--- config.mk ---
export PLATFORM = asap7
export DESIGN_NAME = sweep_scheduler_flat
export DESIGN_NICKNAME = d
export VERILOG_FILES = /design/src/rtl/sweep_scheduler_if.sv /design/src/rtl/sweep_scheduler.sv /design/src/flat_wrapper.sv
export SDC_FILE = /design/constraint.sdc
export NUM_CORES = 1
export LEC_CHECK = 0
export BUFFER_PORTS_ARGS = -buffer_cell BUFx2_ASAP7_75t_R
export CAP_MARGIN = 10
export CORE_UTILIZATION = 40
export CORNER = TC
export CTS_CLUSTER_SIZE = 10
export DETAILED_ROUTE_END_ITERATION = 7
export GPL_TIMING_DRIVEN = 0
export PLACE_DENSITY = 0.72
export SYNTH_ARGS = -nofsm -noshare
export SYNTH_HDL_FRONTEND = slang
export SYNTH_SLANG_ARGS = --single-unit
--- constraint.sdc ---
# times in ps, capacitances in fF
create_clock -name clk -period 330 [get_ports clk]
set_input_delay 33 -clock clk [delete_from_list [all_inputs] [get_ports clk]]
set_output_delay 33 -clock clk [all_outputs]
set_load 1 [all_outputs]
--- src/rtl/sweep_scheduler_if.sv ---
// Grid-load stream and result handshake between the loader/sink side and sweep_scheduler.
// The scheduler is the slave; whoever feeds rows and consumes results is the master.
interface sweep_scheduler_if #(
  parameter int WIDTH = 16,
  parameter int DEPTH = 16
);
  localparam int CW = $clog2(WIDTH*DEPTH+1);

  logic             start;
  logic             row_valid;
  logic             row_ready;
  logic [WIDTH-1:0] row_data;
  logic             busy;
  logic             done;
  logic             res_ready;
  logic [CW-1:0]    count;
  logic [CW-1:0]    sweeps;
  logic             truncated;

  modport master (
    output start, row_valid, row_data, res_ready,
    input  row_ready, busy, done, count, sweeps, truncated
  );

  modport slave (
    input  start, row_valid, row_data, res_ready,
    output row_ready, busy, done, count, sweeps, truncated
  );
endinterface

--- src/rtl/sweep_scheduler.sv ---
// Loads an occupancy grid row by row, then applies one datapath sweep per clock until nothing is
// removed, and holds the totals on a result handshake. Optional sweep cap: define SWEEP_LIMIT_EN.
module sweep_scheduler #(
  parameter int WIDTH      = 16,
  parameter int DEPTH      = 16,
  parameter int MAX_SWEEPS = 255,
  localparam int CW        = $clog2(WIDTH*DEPTH+1)
) (
  input  logic                        clk,
  input  logic                        reset,
  sweep_scheduler_if.slave            bus,
  output logic [DEPTH-1:0][WIDTH-1:0] dp_mat_in,
  input  logic [DEPTH-1:0][WIDTH-1:0] dp_mat_out,
  input  logic [CW-1:0]               dp_removed,
  output logic [1:0]                  dbg_state
);
  localparam int RW = (DEPTH > 1) ? $clog2(DEPTH) : 1;

  typedef enum logic [1:0] {IDLE, LOAD, SWEEP, DONE} state_t;

  state_t                      state_q, state_d;
  logic [RW-1:0]               row_idx_q;
  logic [DEPTH-1:0][WIDTH-1:0] grid_q;
  logic [CW-1:0]               count_q;
  logic [CW-1:0]               sweeps_q;
  logic                        trunc_q;
  logic                        cap_hit;
  logic                        row_fire;
  logic                        last_row;
  logic                        sweep_upd;

`ifdef SWEEP_LIMIT_EN
  assign cap_hit = (state_q == SWEEP) && (sweeps_q == CW'(MAX_SWEEPS)) && (dp_removed != '0);
`else
  localparam int unused_max_sweeps = MAX_SWEEPS;
  assign cap_hit = 1'b0;
`endif

  // Handshakes: a row transfers on any rising edge where row_valid && row_ready; the result
  // transfers on any rising edge where done && res_ready. Neither side may retract early.
  assign row_fire  = (state_q == LOAD) && bus.row_valid;
  assign last_row  = (row_idx_q == RW'(DEPTH-1));
  assign sweep_upd = (state_q == SWEEP) && (dp_removed != '0) && !cap_hit;

  always_comb begin
    state_d = state_q;
    case (state_q)
      IDLE:    if (bus.start) state_d = LOAD;
      LOAD:    if (row_fire && last_row) state_d = SWEEP;
      SWEEP:   if ((dp_removed == '0) || cap_hit) state_d = DONE;
      DONE:    if (bus.res_ready) state_d = IDLE;
      default: state_d = IDLE;
    endcase
  end

  always_ff @(posedge clk) begin
    if (!reset) state_q <= IDLE;
    else        state_q <= state_d;
  end

  always_ff @(posedge clk) begin
    if (!reset) begin
      row_idx_q <= '0;
      grid_q    <= '0;
      count_q   <= '0;
      sweeps_q  <= '0;
      trunc_q   <= 1'b0;
    end else begin
      case (state_q)
        IDLE: begin
          if (bus.start) begin
            row_idx_q <= '0;
            count_q   <= '0;
            sweeps_q  <= '0;
            trunc_q   <= 1'b0;
          end
        end
        LOAD: begin
          if (row_fire) begin
            grid_q[row_idx_q] <= bus.row_data;
            row_idx_q         <= row_idx_q + 1'b1;
          end
        end
        SWEEP: begin
          if (sweep_upd) begin
            grid_q   <= dp_mat_out;
            count_q  <= count_q + dp_removed;
            sweeps_q <= sweeps_q + 1'b1;
          end
          if (cap_hit) trunc_q <= 1'b1;
        end
        DONE: begin
          // Leaving DONE returns every output, including the grid, to zero for IDLE.
          if (bus.res_ready) begin
            grid_q   <= '0;
            count_q  <= '0;
            sweeps_q <= '0;
            trunc_q  <= 1'b0;
          end
        end
        default: ;
      endcase
    end
  end

  assign bus.row_ready = (state_q == LOAD);
  assign bus.busy      = (state_q != IDLE);
  assign bus.done      = (state_q == DONE);
  assign bus.count     = count_q;
  assign bus.sweeps    = sweeps_q;
  assign bus.truncated = trunc_q;
  assign dp_mat_in     = grid_q;
  assign dbg_state     = state_q;
endmodule

--- src/flat_wrapper.sv ---
// flat-port wrapper written by rule: the top's interface ports become plain ports
module sweep_scheduler_flat 
#(
  parameter int WIDTH      = 16,
  parameter int DEPTH      = 16,
  parameter int MAX_SWEEPS = 255,
  localparam int CW        = $clog2(WIDTH*DEPTH+1)
)
  (clk, reset, dp_mat_in, dp_mat_out, dp_removed, dbg_state, bus_start, bus_row_valid, bus_row_data, bus_res_ready, bus_row_ready, bus_busy, bus_done, bus_count, bus_sweeps, bus_truncated);
  sweep_scheduler_if #(.WIDTH(WIDTH), .DEPTH(DEPTH)) bus_i ();
  input  logic clk;
  input  logic reset;
  output logic [DEPTH-1:0][WIDTH-1:0] dp_mat_in;
  input  logic [DEPTH-1:0][WIDTH-1:0] dp_mat_out;
  input  logic [CW-1:0] dp_removed;
  output logic [1:0] dbg_state;
  input wire logic [$bits(bus_i.start)-1:0] bus_start;
  input wire logic [$bits(bus_i.row_valid)-1:0] bus_row_valid;
  input wire logic [$bits(bus_i.row_data)-1:0] bus_row_data;
  input wire logic [$bits(bus_i.res_ready)-1:0] bus_res_ready;
  output wire logic [$bits(bus_i.row_ready)-1:0] bus_row_ready;
  output wire logic [$bits(bus_i.busy)-1:0] bus_busy;
  output wire logic [$bits(bus_i.done)-1:0] bus_done;
  output wire logic [$bits(bus_i.count)-1:0] bus_count;
  output wire logic [$bits(bus_i.sweeps)-1:0] bus_sweeps;
  output wire logic [$bits(bus_i.truncated)-1:0] bus_truncated;
  assign bus_i.start = bus_start;
  assign bus_i.row_valid = bus_row_valid;
  assign bus_i.row_data = bus_row_data;
  assign bus_i.res_ready = bus_res_ready;
  assign bus_row_ready = bus_i.row_ready;
  assign bus_busy = bus_i.busy;
  assign bus_done = bus_i.done;
  assign bus_count = bus_i.count;
  assign bus_sweeps = bus_i.sweeps;
  assign bus_truncated = bus_i.truncated;
  sweep_scheduler #(.WIDTH(WIDTH), .DEPTH(DEPTH), .MAX_SWEEPS(MAX_SWEEPS)) u_core (.clk(clk), .reset(reset), .bus(bus_i), .dp_mat_in(dp_mat_in), .dp_mat_out(dp_mat_out), .dp_removed(dp_removed), .dbg_state(dbg_state));
endmodule
==> results of run 1 <==
==> critical path: stages (launching register included) <==
cell,delay [ps]
DFFHQNx2,60
BUFx3,28
OR5x1,49
NAND3x2,35
BUFx6f,30
AO21x2,28
BUFx4f,27
AO221x1,21
OA211x2,27
==> metal layers <==
metal	up-vias	routed length, um	track usage
M7	-	0	0
M2	10643	2567	0.3295
M5	4	437	0.04643
M6	0	0	0
M4	410	1210	0.06337
M3	2167	3610	0.3037
M1	7247	-	-
==> final timing paths <==
check / from / end / slack (ps) / depth (start not counted)
worst min register to register: u_core.bus.sweeps[5] / u_core.bus.sweeps[5] / 74 / 2
worst min-delay path: bus_row_valid / u_core.row_idx_q[3] / 0.7 / 5
worst max register to register: u_core.dbg_state[1] / u_core.dp_mat_in[172] / -3 / 8
worst max-delay path: u_core.dbg_state[1] / u_core.dp_mat_in[172] / -3 / 8
==> layout make-up <==
class / count / area, um^2 / share of cell area
tie cells: 1 / 0.04374 / 0.0001568
repair buffers: 902 / 66.12 / 0.2371
flip-flops and latches: 280 / 81.68 / 0.2929
well taps: 162 / 4.724 / 0.01694
plain buffers: 139 / 12.54 / 0.04496
clock inverters: 1 / 0.4374 / 0.001568
clock buffers: 31 / 9.506 / 0.03409
multi-input cells: 741 / 90.88 / 0.3259
inverters: 294 / 12.95 / 0.04643
==> cell families after synthesis <==
group	Yosys count	synth area share
AO/OA/AOI/OAI	592	0.3866
XOR/XNOR	7	0.005685
adder cells (fa/ha/maj)	8	0.006054
buffers and inverters	433	0.1268
flip-flops	280	0.4134
other	1	0.0002215
AND/OR/NAND/NOR	134	0.06120
==> metrics by stage <==
stage / worst slack, ps / power [mW] / TNS (ps)
4_1_cts: -3.509 / 2.876 / -3.509
3_3_place_gp: -26.45 / 1.794 / -3395
3_5_place_dp: -26.73 / 1.799 / -3436
5_1_grt: -12.51 / 2.952 / -860.4
2_1_floorplan: 13.81 / 1.568 / 0
6_report: -2.501 / 2.888 / -17.23
==> state kept, by name, summed over array words and instances (netlist names) <==
name	cells
u_core.bus.count	9
u_core.bus.sweeps	9
u_core.dbg_state	2
u_core.dp_mat_in	256
u_core.row_idx_q	4
==> power breakdown <==
group	switching, mW	internal (mW)
combinational	0.360	0.342
clock	0.412	0.617
sequential	0.0222	1.13
total	0.795	2.09
==> timing repair <==
action	4_1_cts	5_1_grt
pin swaps	1	4
gates resized for setup	5	20
setup buffers	8	10
gates cloned	0	2
setup endpoints to repair	149	152
hold endpoints to repair	273	8
hold buffers	311	8
==> synth_stat cells, types with 5 or more instances <==
| master | count | share of area |
|---|---|---|
| INVx1 | 292 | 0.065 |
| DFFHQNx1 | 280 | 0.41 |
| AO21x2 | 13 | 0.0067 |
| AO21x1 | 12 | 0.0053 |
| AND2x2 | 44 | 0.019 |
| BUFx6f | 13 | 0.0096 |
| NOR2x1 | 10 | 0.0044 |
| OA21x2 | 5 | 0.0026 |
| NAND2x1 | 29 | 0.013 |
| AOI21x1 | 17 | 0.010 |
| OR3x1 | 12 | 0.0053 |
| XNOR2x2 | 7 | 0.0057 |
| AO221x1 | 259 | 0.19 |
| OAI21x1 | 9 | 0.0053 |
| MAJx2 | 6 | 0.0040 |
| BUFx2 | 107 | 0.039 |
| AND3x1 | 29 | 0.013 |
| BUFx4f | 11 | 0.0065 |
| OA211x2 | 269 | 0.16 |
==> impl_metrics.json, run 1 <==
{
  "yosys_warnings": 1,
  "cts-htree-levels": 1,
  "hold_viol": 0,
  "outcome": "finished, violations left",
  "drive_gt1_frac": 0.5986,
  "ys.flop_type": "DFFHQNx1",
  "syn_inst": 1455,
  "path_max_fanout": 10,
  "core.rowCount": 81,
  "worst_slack_ps": -2.501,
  "critPathLaunchType": "register",
  "die_width_um": 24.22,
  "clkTransAtPathRegs_ps": 13,
  "skew_ps": 14.76,
  "violations": "negative setup slack",
  "crit_path_end_kind": "register",
  "final_common_cell": "BUFx2",
  "tritoncts": "built",
  "crit_required_ps": 413,
  "initial_utilization": 0.4079,
  "die_area_um2": 586.6,
  "post-route-period-util": 1.008,
  "final_cell_mix": "BUFx2, INVx1, DFFHQNx1",
  "peakVddDrop_uv": 4528,
  "seq_area_frac_synth": 0.4134,
  "placed_area_um2": 243.3,
  "core_area_um2": 484.2,
  "clockBufferDepth": 3,
  "grt_pass1_wl_mm": 10.94,
  "hold_path_class": "in -> reg",
  "clockRootBuffer": "BUFx8",
  "dp_cells": 2180,
  "crit_type": "reg -> reg",
  "rsz0062_at_grt": "yes",
  "cts_buffers": 31,
  "post-dp-hpwl_mm": 5.725,
  "fmax_mhz": 3008,
  "ios": 566,
  "hold_ws_ps": 0.6700,
  "areaGrowthSynthToFinish_pct": 41.21,
  "grt.total_usage": 0.1517,
  "grt_max_degree": 17,
  "finalWeightedCongestion": 0.5834,
  "drtPass1Iterations": 5,
  "numPortBuffers": 563,
  "drtIter0Drc": 890,
  "clkLatencyLatePin_ps": 106,
  "synthArstFlopShare": 0,
  "vias": 20471,
  "finalCriticalPeriod_ps": 332.5,
  "fp.dieH_um": 24.22,
  "setup_viol": 19,
  "worstPathArrival_ps": 415,
  "syn-num-nets": 1743,
  "cts.sinks": 280,
  "p_leak_nw": 282.9,
  "route.detailed.drc": 0,
  "design_area_um2": 278.9,
  "maxCapViolations": 0,
  "syn_area_um2": 197.5,
  "syn_area_per_cell_um2": 0.1357,
  "diodes": 0,
  "wl_mm": 7.826,
  "nFillCells": 2350,
  "finalNonFillerCells": 2551,
  "finalNetCount": 2678,
  "ant_nets": 0,
  "power.density_mw_per_mm2": 10360,
  "viasPerCell": 8.025,
  "grt_pass1_vias": 18191,
  "ys_ff_latch": 280,
  "synth.distinct_cells": 36,
  "gr-total-overflow": 0,
  "postLayoutCoreUtil": 0.5759,
  "tightest_slew_ps": 81.56,
  "slew_viol_final": 0,
  "relSlewSlack": 0.7451,
  "wl_per_cell_um": 3.068
}
(Power assumes the default switching activity.)
==> run 2, diff against run 1 <==
Settings changed: CTS_BUF_LIST set to BUFx16f_ASAP7_75t_R.
==> run 2 against run 1 <==
Net effect:
- the run now ends clean
- sequential power about the same
- clock power is essentially flat
- combinational power down 9.2%
- count of clock-buffer cells in the layout unchanged
- setup slack better by 2.9 ps
- critical path type unchanged
- critical endpoint is now u_core.bus.count[5]
- largest cell class unchanged
==> impl_metrics.json, run 2 (synthesized netlist as in run 1, its figures left out) <==
{
  "outcome": "complete, no violations",
  "setup_viol": 0,
  "initial_utilization": 0.4079,
  "drive_gt1_frac": 0.5375,
  "diodes": 0,
  "ios": 566,
  "crit_path_cell_trace": "INVx2 -> NAND2x2 -> FAx1 -> FAx1 -> INVx1 -> MAJx2 -> MAJx2 -> XNOR2x2 -> OA21x2 -> AOI211x1",
  "r2r_start": "u_core.bus.count[0]",
  "clkTransAtPathRegs_ps": 11,
  "clkLatencyLatePin_ps": 84,
  "finalWeightedCongestion": 0.5834,
  "cts_buffers": 31,
  "postLayoutCoreUtil": 0.5288,
  "final_cell_mix": "BUFx2, INVx1, DFFHQNx1",
  "relSlewSlack": 0.7634,
  "path_max_fanout": 3,
  "tritoncts": "built",
  "cts-htree-levels": 1,
  "crit_required_ps": 392,
  "grt_max_degree": 17,
  "die_width_um": 24.22,
  "crit_start": "u_core.bus.count[0]",
  "skew_ps": 12.54,
  "clockRootBuffer": "BUFx16f",
  "fmax_mhz": 3034,
  "grt.total_usage": 0.1451,
  "route.detailed.drc": 0,
  "critPathLaunchType": "register",
  "hold_viol": 0,
  "p_leak_nw": 261.0,
  "grt_pass1_vias": 16492,
  "power.density_mw_per_mm2": 11160,
  "nFillCells": 2486,
  "ant_nets": 0,
  "grt_pass1_wl_mm": 10.32,
  "post-dp-hpwl_mm": 5.725,
  "numPortBuffers": 563,
  "crit_path_end_kind": "register",
  "gr-total-overflow": 0,
  "finalNetCount": 2358,
  "maxCapViolations": 0,
  "slew_viol_final": 0,
  "peakVddDrop_uv": 4700,
  "die_area_um2": 586.6,
  "largest_register_ffs": 256,
  "post-route-period-util": 0.9987,
  "clockBufferDepth": 3,
  "crit_type": "reg -> reg",
  "total_power_mw": 2.858,
  "worstPathArrival_ps": 392,
  "crit_path_max_incr_delay_ps": 56,
  "core_area_um2": 484.2,
  "worst_path_max_delay_cell": "DFFHQNx1",
  "hp-start": "reset",
  "drtIter0Drc": 776,
  "rsz0062_at_grt": "yes",
  "final_common_cell": "BUFx2",
  "finalCriticalPeriod_ps": 329.6,
  "viasPerCell": 8.435,
  "areaGrowthSynthToFinish_pct": 29.66,
  "drtPass1Iterations": 5,
  "cts.sinks": 280,
  "tightest_slew_ps": 75.72,
  "wl_per_cell_um": 3.360,
  "core.rowCount": 81,
  "hold_path_class": "in -> reg",
  "wl_mm": 7.496,
  "fp.dieH_um": 24.22,
  "vias": 18818
}
## run 2: power by group
group | switching (mW) | internal, mW
Combinational | 0.338 | 0.300
Clock | 0.416 | 0.645
Sequential | 0.0230 | 1.14
## run 2: worst paths after layout
path	slack, ps	end	depth (start not counted)
min reg2reg	74	u_core.bus.sweeps[5]	2
min	6	u_core.bus.count[4]	3
max	0.4	u_core.bus.count[5]	10
max reg2reg	0.4	u_core.bus.count[5]	10
## run 2: critical path: cells and delay by family, from the launching register on
kind | cells | cell delay (ps)
buf+inv | 2 | 37
flops | 1 | 56
xor+xnor | 1 | 37
simple gates | 1 | 12
compound gates | 2 | 39
fa+ha+maj | 4 | 130
## run 2: timing repair
action	CTS	global route
setup buffers	2	13
resized for setup	9	22
setup endpoints to repair	143	134
hold endpoints to repair	2	0
hold buffers	2	0
gates cloned	0	3
pin swaps	1	5
## run 2: through the flow
step	hold slack [ps]	cell area (um^2)	cells	worst slack [ps]	setup TNS, ps
floorplan	51.30	197.5	1455	13.81	0
global placement	71.96	243.3	2180	-26.45	-3395
detailed placement	74.87	243.3	2180	-26.73	-3436
global route	4.891	256.1	2231	-12.08	-20.84
finish	6.258	256.1	2231	0.4250	0
CTS	1.182	254.2	2216	0.09726	0
## run 2: routing by layer
metal	global-route usage	routed length, um	up-vias
M1	-	-	6607
M2	0.3134	2431	9761
M3	0.2769	3330	2045
M4	0.07248	1258	403
M5	0.05194	473	2
M6	0	3	0
M7	0	0	-
## run 2: final cells by class
type                    count  area [um^2]  area share
inverters                 294        12.95     0.05056
plain buffers             138        12.50     0.04880
well taps                 162        4.724     0.01845
flip-flops and latches    280        81.68      0.3190
repair buffers            583        42.85      0.1673
tie cells                   1      0.04374   0.0001708
clock buffers              31        9.944     0.03883
clock inverters             1       0.4374    0.001708
multi-input cells         741        90.95      0.3552
==> run 3, diff against run 2 <==
Settings changed: GPL_TIMING_DRIVEN 0 to 1.
==> run 3 against run 2 <==
Net effect:
- sequential power is essentially flat
- final cell count shrank 4.2%
- critical path depth is the same
- non-clock buffer count shrank 106
- combinational power shrank 8.0%
- global-route usage shrank 0.85 points
- clock power is essentially flat
- maximum frequency grew 2.0%
- critical path type unchanged
- largest power group unchanged
- highest routed layer is now M5
==> impl_metrics.json, run 3 (synthesized netlist as in run 1, its figures left out) <==
{
  "p_int_mw": 2.051,
  "power.density_mw_per_mm2": 11360,
  "final_common_cell": "BUFx2",
  "hold_path_class": "in -> reg",
  "drtIter0Drc": 940,
  "crit_type": "reg -> reg",
  "tightest_slew_ps": 291.7,
  "p_clk_frac": 0.379,
  "tritoncts": "built",
  "die_width_um": 24.22,
  "post-route-period-util": 0.9794,
  "core.rowCount": 81,
  "initial_utilization": 0.4079,
  "switchingPower_mw": 0.7588,
  "outcome": "complete, no violations",
  "crit_required_ps": 394,
  "reg2reg_slack_ps": 7,
  "numPortBuffers": 564,
  "slew_viol_final": 0,
  "grt_pass1_wl_mm": 9.859,
  "viasPerCell": 8.560,
  "peakVddDrop_uv": 4632,
  "p_leak_nw": 246.4,
  "finalNetCount": 2252,
  "finalCriticalPeriod_ps": 323.2,
  "comb_power_share": 0.209,
  "skew_ps": 6.470,
  "diodes": 0,
  "drive_gt1_frac": 0.5058,
  "vias": 18292,
  "sw_frac_of_total": 0.2700,
  "crit_path_end_kind": "register",
  "areaGrowthSynthToFinish_pct": 25.25,
  "hold_ws_ps": 7.125,
  "cts_buffers": 31,
  "postLayoutCoreUtil": 0.5108,
  "design_area_um2": 247.4,
  "post-dp-hpwl_mm": 5.033,
  "core_area_um2": 484.2,
  "clkLatencyLatePin_ps": 77,
  "seqPwrFrac": 0.412,
  "path_max_fanout": 2,
  "clockRootBuffer": "BUFx16f",
  "rsz0062_at_grt": "yes",
  "relSlewSlack": 0.08847,
  "clkTransAtPathRegs_ps": 12,
  "route.detailed.drc": 0,
  "wl_mm": 7.052,
  "maxCapViolations": 0,
  "placed_area_um2": 236.2,
  "finalWeightedCongestion": 0.5768,
  "drtPass1Iterations": 7,
  "ios": 566,
  "wl_per_cell_um": 3.300,
  "setup_viol": 0,
  "fp.dieH_um": 24.22,
  "grt_pass1_vias": 15821,
  "grt_max_degree": 131,
  "clockBufferDepth": 3,
  "nFillCells": 2402,
  "die_area_um2": 586.6,
  "largest_register_ffs": 256,
  "final_cell_mix": "BUFx2, INVx1, DFFHQNx1",
  "grt.total_usage": 0.1365,
  "gr-total-overflow": 0,
  "fmax_mhz": 3094,
  "ant_nets": 0,
  "hold_viol": 0,
  "finalNonFillerCells": 2137,
  "cts-htree-levels": 1,
  "critPathLaunchType": "register",
  "dp_cells": 2088,
  "cts.sinks": 280,
  "worstPathArrival_ps": 387
}
[run 3: cell types whose count changed in the layout (fill, tap and decap cells not counted), sizes merged]
cell	change
BUF	-106
CKINVDC	-1
INV	+13
[run 3: path summary, 6_finish.rpt]
kind | startpoint | end | depth (start not counted)
min reg2reg | u_core.bus.sweeps[5] | u_core.bus.sweeps[5] | 2
min | reset | u_core.bus.count[3] | 3
max reg2reg | u_core.bus.count[0] | u_core.bus.count[5] | 10
max | u_core.bus.count[0] | u_core.bus.count[5] | 10
[run 3: stage by stage]
| step | setup WS, ps | power (mW) | setup TNS (ps) |
|---|---|---|---|
| 6_report | 6.787 | 2.810 | 0 |
| 5_1_grt | -3.679 | 2.878 | -6.586 |
| 4_1_cts | 3.819 | 2.813 | 0 |
| 3_5_place_dp | -8.906 | 1.767 | -1197 |
| 3_3_place_gp | -7.317 | 1.763 | -888.6 |
| 2_1_floorplan | 13.81 | 1.568 | 0 |
[run 3: routing by layer]
| layer | wire length, um | global-route usage |
|---|---|---|
| M2 | 2295 | 0.3123 |
| M3 | 3075 | 0.2545 |
| M4 | 1253 | 0.06159 |
| M5 | 427 | 0.04457 |
| M6 | 0 | 0 |
| M7 | 0 | 0 |
[run 3: timing repair]
item | 4_1_cts | 5_1_grt
hold buffers | 2 | 0
endpoints found under the hold margin | 2 | 0
setup buffers | 0 | 3
gates resized for setup | 0 | 1
setup endpoints to repair | 0 | 28
[run 3: power by group through the flow]
stage / logic, mW / clock network, mW / registers [mW]
2_1_floorplan: 0.387 / 0 / 1.18
3_3_place_gp: 0.579 / 0 / 1.18
3_5_place_dp: 0.583 / 0 / 1.18
4_1_cts: 0.585 / 1.07 / 1.16
5_1_grt: 0.612 / 1.11 / 1.16
6_report: 0.587 / 1.06 / 1.16
[run 3: worst max-delay path, stage by stage, from the launching register on]
cell	delay, ps
DFFHQNx1	53
INVx1	18
NAND2x1	14
FAx1	39
FAx1	38
INVx1	19
MAJx2	27
MAJx2	24
XNOR2x2	37
OA21x2	25
AOI211x1	13
[run 3: layout make-up]
class / count / area [um^2] / share of cell area
inverters: 294 / 12.92 / 0.05223
multi-input cells: 741 / 90.76 / 0.3669
tie cells: 1 / 0.04374 / 0.0001768
well taps: 162 / 4.724 / 0.01910
repair buffers: 615 / 46.63 / 0.1885
flip-flops and latches: 280 / 81.66 / 0.3301
clock buffers: 31 / 9.944 / 0.04020
clock inverters: 13 / 0.6707 / 0.002711
